$ cat src/rtl/fifo_stream_adapter_pkg.sv
// rtl/fifo_stream_adapter_pkg.sv - shared widths, beat type and helpers for the fifo stream adapter
package fifo_stream_adapter_pkg;

  localparam int DATA_WIDTH_DEF = 8;
  localparam int PKT_CNT_W      = 16;

  typedef struct packed {
    logic [DATA_WIDTH_DEF-1:0] data;
    logic                      last;
  } beat_t;

  // Beat counter needs at least one bit even when every beat is the last.
  function automatic int beat_w(input int pkt_len);
    return (pkt_len > 1) ? $clog2(pkt_len) : 1;
  endfunction

endpackage

$ cat src/rtl/fifo_stream_adapter_ring_buf.sv
// rtl/fifo_stream_adapter_ring_buf.sv - prefetch ring buffer with occupancy count and head output
module fifo_stream_adapter_ring_buf #(
  parameter int DATA_WIDTH = 8,
  parameter int BUF_DEPTH  = 4,
  localparam int PTR_W     = $clog2(BUF_DEPTH)
) (
  input  logic                  clk,
  input  logic                  rst_n,
  input  logic                  clr,
  input  logic                  push,
  input  logic [DATA_WIDTH-1:0] push_data,
  input  logic                  pop,
  output logic [DATA_WIDTH-1:0] head_data,
  output logic [PTR_W:0]        occ
);

  logic [DATA_WIDTH-1:0] mem_q [BUF_DEPTH];
  logic [PTR_W-1:0]      head_q, head_d;
  logic [PTR_W-1:0]      tail_q, tail_d;
  logic [PTR_W:0]        occ_q, occ_d;

  assign head_data = mem_q[head_q];
  assign occ       = occ_q;

  // Clearing snaps head onto tail instead of zeroing both; storage is left as is.
  always_comb begin
    head_d = head_q;
    tail_d = tail_q;
    occ_d  = occ_q;
    if (clr) begin
      head_d = tail_q;
      occ_d  = '0;
    end else begin
      if (push) tail_d = tail_q + 1'b1;
      if (pop)  head_d = head_q + 1'b1;
      case ({push, pop})
        2'b10:   occ_d = occ_q + 1'b1;
        2'b01:   occ_d = occ_q - 1'b1;
        default: occ_d = occ_q;
      endcase
    end
  end

  always_ff @(posedge clk or negedge rst_n) begin
    if (!rst_n) begin
      head_q <= '0;
      tail_q <= '0;
      occ_q  <= '0;
    end else begin
      head_q <= head_d;
      tail_q <= tail_d;
      occ_q  <= occ_d;
    end
  end

  always_ff @(posedge clk or negedge rst_n) begin
    if (!rst_n) begin
      for (int i = 0; i < BUF_DEPTH; i++) mem_q[i] <= '0;
    end else if (push && !clr) begin
      mem_q[tail_q] <= push_data;
    end
  end

endmodule

$ cat src/rtl/fifo_stream_adapter.sv
// rtl/fifo_stream_adapter.sv - pulls words from a sync fifo and presents a framed valid/ready stream
module fifo_stream_adapter
  import fifo_stream_adapter_pkg::*;
#(
  parameter int DATA_WIDTH = DATA_WIDTH_DEF,
  parameter int BUF_DEPTH  = 4,
  parameter int PKT_LEN    = 16
) (
  input  logic                  clk,
  input  logic                  rst_n,
  input  logic                  flush,
  output logic                  fifo_rd_en,
  input  logic [DATA_WIDTH-1:0] fifo_rd_data,
  input  logic                  fifo_empty,
  output logic                  m_valid,
  input  logic                  m_ready,
  output logic [DATA_WIDTH-1:0] m_data,
  output logic                  m_last,
  output logic [PKT_CNT_W-1:0]  pkt_cnt
);

  localparam int PTR_W  = $clog2(BUF_DEPTH);
  localparam int BEAT_W = beat_w(PKT_LEN);
  localparam logic [BEAT_W-1:0]  LAST_BEAT = BEAT_W'(PKT_LEN - 1);
  localparam logic [PTR_W+1:0]   DEPTH_L   = (PTR_W + 2)'(BUF_DEPTH);

  logic                 pend_q, pend_d;
  logic [BEAT_W-1:0]    beat_q, beat_d;
  logic [PKT_CNT_W-1:0] pkt_cnt_q, pkt_cnt_d;
  logic [PTR_W:0]       occ;
  logic                 push;
  logic                 xfer;

  // A read is only issued when the word it returns is guaranteed a slot.
  assign fifo_rd_en = !fifo_empty && !flush &&
                      (({1'b0, occ} + (PTR_W + 2)'(pend_q)) < DEPTH_L);

  assign m_valid = (occ != '0);
  assign m_last  = m_valid && (beat_q == LAST_BEAT);
  assign xfer    = m_valid && m_ready && !flush;
  assign push    = pend_q && !flush;
  assign pkt_cnt = pkt_cnt_q;

  fifo_stream_adapter_ring_buf #(
    .DATA_WIDTH (DATA_WIDTH),
    .BUF_DEPTH  (BUF_DEPTH)
  ) u_ring (
    .clk       (clk),
    .rst_n     (rst_n),
    .clr       (flush),
    .push      (push),
    .push_data (fifo_rd_data),
    .pop       (xfer),
    .head_data (m_data),
    .occ       (occ)
  );

  always_comb begin
    pend_d    = fifo_rd_en;
    beat_d    = beat_q;
    pkt_cnt_d = pkt_cnt_q;
    if (flush) begin
      beat_d = '0;
    end else if (xfer) begin
      if (m_last) begin
        beat_d    = '0;
        pkt_cnt_d = pkt_cnt_q + 1'b1;
      end else begin
        beat_d = beat_q + 1'b1;
      end
    end
  end

  always_ff @(posedge clk or negedge rst_n) begin
    if (!rst_n) begin
      pend_q    <= 1'b0;
      beat_q    <= '0;
      pkt_cnt_q <= '0;
    end else begin
      pend_q    <= pend_d;
      beat_q    <= beat_d;
      pkt_cnt_q <= pkt_cnt_d;
    end
  end

endmodule

$ cat config.mk
export PLATFORM = ihp-sg13g2
export DESIGN_NAME = fifo_stream_adapter
export DESIGN_NICKNAME = d
export VERILOG_FILES = /design/src/rtl/fifo_stream_adapter_pkg.sv /design/src/rtl/fifo_stream_adapter_ring_buf.sv /design/src/rtl/fifo_stream_adapter.sv
export SDC_FILE = /design/constraint.sdc
export NUM_CORES = 1
export LEC_CHECK = 0
export BUFFER_PORTS_ARGS = -buffer_cell sg13g2_buf_2
export CAP_MARGIN = 20
export CORE_ASPECT_RATIO = 0.5
export CORE_MARGIN = 20
export CORE_UTILIZATION = 45
export CTS_CLUSTER_SIZE = 7
export DETAILED_ROUTE_END_ITERATION = 6
export PLACE_DENSITY = 0.67
export SETUP_SLACK_MARGIN = 0.1
export SLEW_MARGIN = 15
export SYNTH_ARGS = -nofsm -noshare
export SYNTH_HDL_FRONTEND = slang
export SYNTH_SLANG_ARGS = --single-unit
$ cat constraint.sdc
create_clock -name clk -period 3 [get_ports clk]
set_input_delay 0.3 -clock clk [delete_from_list [all_inputs] [get_ports clk]]
set_output_delay 0.3 -clock clk [all_outputs]
set_load 0.02 [all_outputs]
Yosys cells after proc, flatten, opt, wreduce, memory -nomap -nowiden
Cells that the tools add are included.

storage, ports and cells
  register bits = 60
  latch bits = 0
  memory bits (writable) = 0
  memory bits (read-only) = 0
  bits of input ports = 13
  memories = 0

operators by class
  $add $sub $neg = 7
  multiply operators = 0
  div/mod/pow operators = 0
  order comparisons = 4
  equality and inequality tests = 3
  shift-type cells = 0
  mux-type cells = 13
  bitwise operators = 3
  reductions and logical operators = 15

operators by type and width
  cell                   count
  $bwmux 32              1
  $mux 8                 3
  $add 16x1->16 const B  1
  $bmux 8 s2             1
  $demux 8 s2            1
  $mux 4                 3
  $logic_and 1x1->1      8
  $ge 3x3->1 const B     2
  $not 2->3              2
  $pmux 3 s2             1
  $reduce_bool 3->1      2
  $add 2x1->2 const B    2
  $add 3x1->4            1
  $add 4x1->4 const B    1
  $eq 4x4->1 const B     1
  $lt 4x3->1 const B     1
  $mux 2                 2
  $add 3x1->3 const B    1
  $lt 3x1->1 const B     1
  $mux 3                 1
  $reduce_and 3->1       1
  $sub 3x1->3 const B    1
  $eq 2x1->1 const B     1
  $eq 2x2->1 const B     1
  other kinds (4)        5

Depth between registers and ports, before layout
  depth in word-level cells = 6
  depth in mapped cells = 6
  mapped depth without buffers = 5

Modules after synthesis
From an unflattened synthesis, not the netlist that was laid out.

unflattened totals
  cells, all modules = 204
  area, all modules = 4998.6 µm²

by module, submodules not included
  module                        instances  cells an instance  area an instance (µm²)  seq. area each (µm²)
  fifo_stream_adapter_ring_buf  1          113                3206.0                  1910.6
  fifo_stream_adapter           1          91                 1792.6                  1028.8

Least setup slack after synthesis
Ideal clock, no wire load.

  path type = input to output
  start point = input port flush
  end point = output port fifo_rd_en
  arrival = 0.798 ns
  data required time = 2.700 ns
  path slack = 1.902 ns
  cell stages on the path = 2
  buffers on the path = 1
  cell sequence = buf_1 > nor4_1

on the way
  cells in the longest elaborated chain, start to end = 3

ends and longest elaborated chain
  item                            line                       RTL
  from (decl)                     fifo_stream_adapter.sv:11  input logic flush,
  $logic_not 1->1                 fifo_stream_adapter.sv:35  assign fifo_rd_en = !fifo_empty && !flush &&
  $logic_and 1x1->1 (2 in a row)  fifo_stream_adapter.sv:35
  to (decl)                       fifo_stream_adapter.sv:12  output logic fifo_rd_en,

No other way between the ends.

Worst setup path after layout
  start point = register u_ring.head_q[0]
  end point = output port m_data[3]

on the way
  cells in the longest elaborated chain, start to end = 4

ends and longest elaborated chain
  item                                       line                                RTL
  from (decl)                                fifo_stream_adapter_ring_buf.sv:18  logic [PTR_W-1:0] head_q, head_d;
  from (signal assigned)                     fifo_stream_adapter_ring_buf.sv:46  head_q <= '0;
  from (signal assigned)                     fifo_stream_adapter_ring_buf.sv:50  head_q <= head_d;
  $not 2->3 (not written as such)            fifo_stream_adapter_ring_buf.sv:22  assign head_data = mem_q[head_q];
  $bmux 8 s2                                 fifo_stream_adapter_ring_buf.sv:22
  $mux 8 (not written as such) (2 in a row)  fifo_stream_adapter_ring_buf.sv:22
  to (decl)                                  fifo_stream_adapter.sv:17           output logic [DATA_WIDTH-1:0] m_data,

No other way between the ends. The select of a mux whose other input is x is not followed.

==> impl_metrics.ini <==
[clocking]
insertion_delay_ns = 0.29
clock_path_buffers = 2
clk_pin_slew_ns = 0.03
cts_tree = built
post_cts_resized = 0
hold_buffers = 0
htree_num_levels = 4
numCtsBuffers = 17
clockRootBuffer = buf_8
cts_setup_buffers = 0
cts.sinks = 60

[setup_path]
crit_fanout = 8
worstSetupPathType = reg -> out
worst_setup_path_start_kind = register
cpPeakStageDelay_ns = 0.39
worstPathRequired_ns = 2.70
slowest_stage = buf_1
rrSetupSlack_ns = 1.71
crit_chain = buf_1 > mux4_1 > buf_2
cp-end-kind = output pin
arrival_ns = 1.34

[routing]
antenna_left = 0
drtIter0Drc = 77
wire_per_inst_um = 28.6
viasPerCell = 6.31
routed_wirelength_um = 7660
dr_total_vias = 1692
post-route-drc-count = 0
drt_first_pass_iters = 4

[timing]
rsz0062_at_grt = no
period_needed_ns = 1.64
slew-limit-headroom = 0.817
setup-violations-final = 0
drv_fanout = 1
finalCritPeriodShare = 0.546
fin_skew_ns = 0.00583
hold_viol = 0
tightest_slew_ns = 0.458
timing.fmax_mhz = 611
tns_ns = 0
slew_viol_final = 0

[global_route]
metal3_usage = 0.0861
gr-usage-metal2 = 0.131
grt.busiest_layer = Metal2
antenna_found_initial = 0
grt_max_degree = 17
grt_pass1_vias = 1954
track_usage = 0.0527
grt_overflow = 0
grt_pass1_wl_um = 12500
use_metal4 = 0

[pwr]
irDropWorstVdd_mv = 1.97
powerDensity_nw_per_um2 = 506
leakagePower_nw = 299

[placement]
dp_cells = 247
dp_hpwl_um = 5490
port_buffers = 39
place.gp.congestion = 0.502

[finish]
syn2layout_area_growth_pct = 23.0
drive_gt1_frac = 0.239
utilization = 0.607
fin_nets = 279
n_antenna_cell = 0
final_cell_count_no_fill = 268

[logic_synthesis]
yosys.area.top_type = dfrbpq_1
yosys_warnings = 1
synth_top_area_frac = 0.590
synth.most_common_cell = dfrbpq_1
synth.top_cells.by_area = dfrbpq_1 (59%), mux2_1 (12%), mux4_1 (6.1%)
syn_avg_cell_area_um2 = 25.1
ys_ff_latch = 60
synthCells = 198
synthTopCellsByCount = dfrbpq_1 (60), mux2_1 (33), xnor2_1 (19)
syn-cell-area_um2 = 4980
synth-main-ff-cell = dfrbpq_1
yosysSeqAreaShare = 0.590
ys_types = 27
syn-num-nets = 211

[floorplanning]
nWellTaps = 0
initial_utilization = 0.493
ioPinCount = 40
placementRows = 18
core_area_um2 = 10100
dieArea_um2 = 21600
die_h_um = 114
die_w_um = 189

[worst_hold_path]
holdCritPathClass = in -> reg

[run_status]
outcome = finished with violations
violations = max-fanout violations

[job]
cap_viol_max_count = 0
## flip-flops by register name, summed over array words and instances (netlist names)
| signal | cells |
|---|---|
| u_ring.mem_q | 32 |
| pkt_cnt | 16 |
| beat_q | 4 |
| u_ring.occ | 3 |
| u_ring.head_q | 2 |
| u_ring.tail_q | 2 |
| pend_q | 1 |
## power breakdown
group,switching (mW),total (mW),internal (mW)
Sequential,0.0953,1.50,1.41
Clock,0.289,1.09,0.800
Combinational,0.207,0.509,0.302
## cell usage in the layout, fill, tap and decap left out, drive strengths merged, types with 2 or more instances in the layout
cell type / netlist / layout
a21oi: 2 / 2
xnor2: 19 / 19
nor2: 9 / 9
mux2: 33 / 33
buf: 6 / 72
nor4: 4 / 4
mux4: 8 / 8
o21ai: 3 / 3
and3: 3 / 3
xor2: 7 / 7
nor3: 4 / 4
nand2b: 2 / 2
inv: 3 / 7
nor2b: 5 / 5
nand3: 9 / 9
nand2: 6 / 6
dfrbpq: 60 / 60
nand4: 9 / 9
and4: 2 / 2
nand3b: 2 / 2
## cell families after synthesis
logic type                Yosys count  synth area share
and+or+nand+nor                    56             0.118
AOI/OAI and AO/OA                   6            0.0120
muxes                              41             0.181
buffers and inverters               9            0.0222
xor gates and xnor gates           26            0.0758
DFF                                60             0.590
## worst max-delay path: cells and delay by family (launching register included)
family | cells | cell delay (ns)
multiplexers | 1 | 0.35
flip-flops | 1 | 0.20
buffers and inverters | 2 | 0.50
## worst paths after layout
kind / from / endpoint / depth (start not counted)
setup / recovery: u_ring.head_q[0] / m_data[3] / 3
hold / removal: fifo_empty / pend_q / 2
setup reg to reg: beat_q[0] / pkt_cnt[10] / 5
hold reg to reg: pkt_cnt[15] / pkt_cnt[15] / 1
max in group asynchronous: rst_n / u_ring.mem_q[14] / 4
min in group asynchronous: rst_n / u_ring.occ[0] / 1
## final cells by class
type                       count  area (µm²)
timing repair buffer          55         470
inverter                       3        16.3
clock inverter                 4        21.8
fill                         483        3970
clock buffer                  17         749
sequential                    60        2940
multi-input combinational    129        1930
## stage by stage
step	hold slack (ns)	total power [mW]	instance area [µm²]	setup WS, ns
after CTS	0.138	3.13	6130	1.36
after global placement	0.270	2.02	5350	1.60
after global routing	0.136	3.22	6130	1.32
after detailed placement	0.275	2.03	5350	1.58
final	0.146	3.10	6130	1.36
after floorplan	0.299	1.86	4980	1.90
## metal layers
| layer | vias to the layer above | wire length, µm |
|---|---|---|
| Metal1 | 912 | - |
| Metal5 | - | 0 |
| Metal2 | 776 | 4090 |
| Metal3 | 4 | 3540 |
| Metal4 | 0 | 22 |
(Power assumes the default switching activity.)
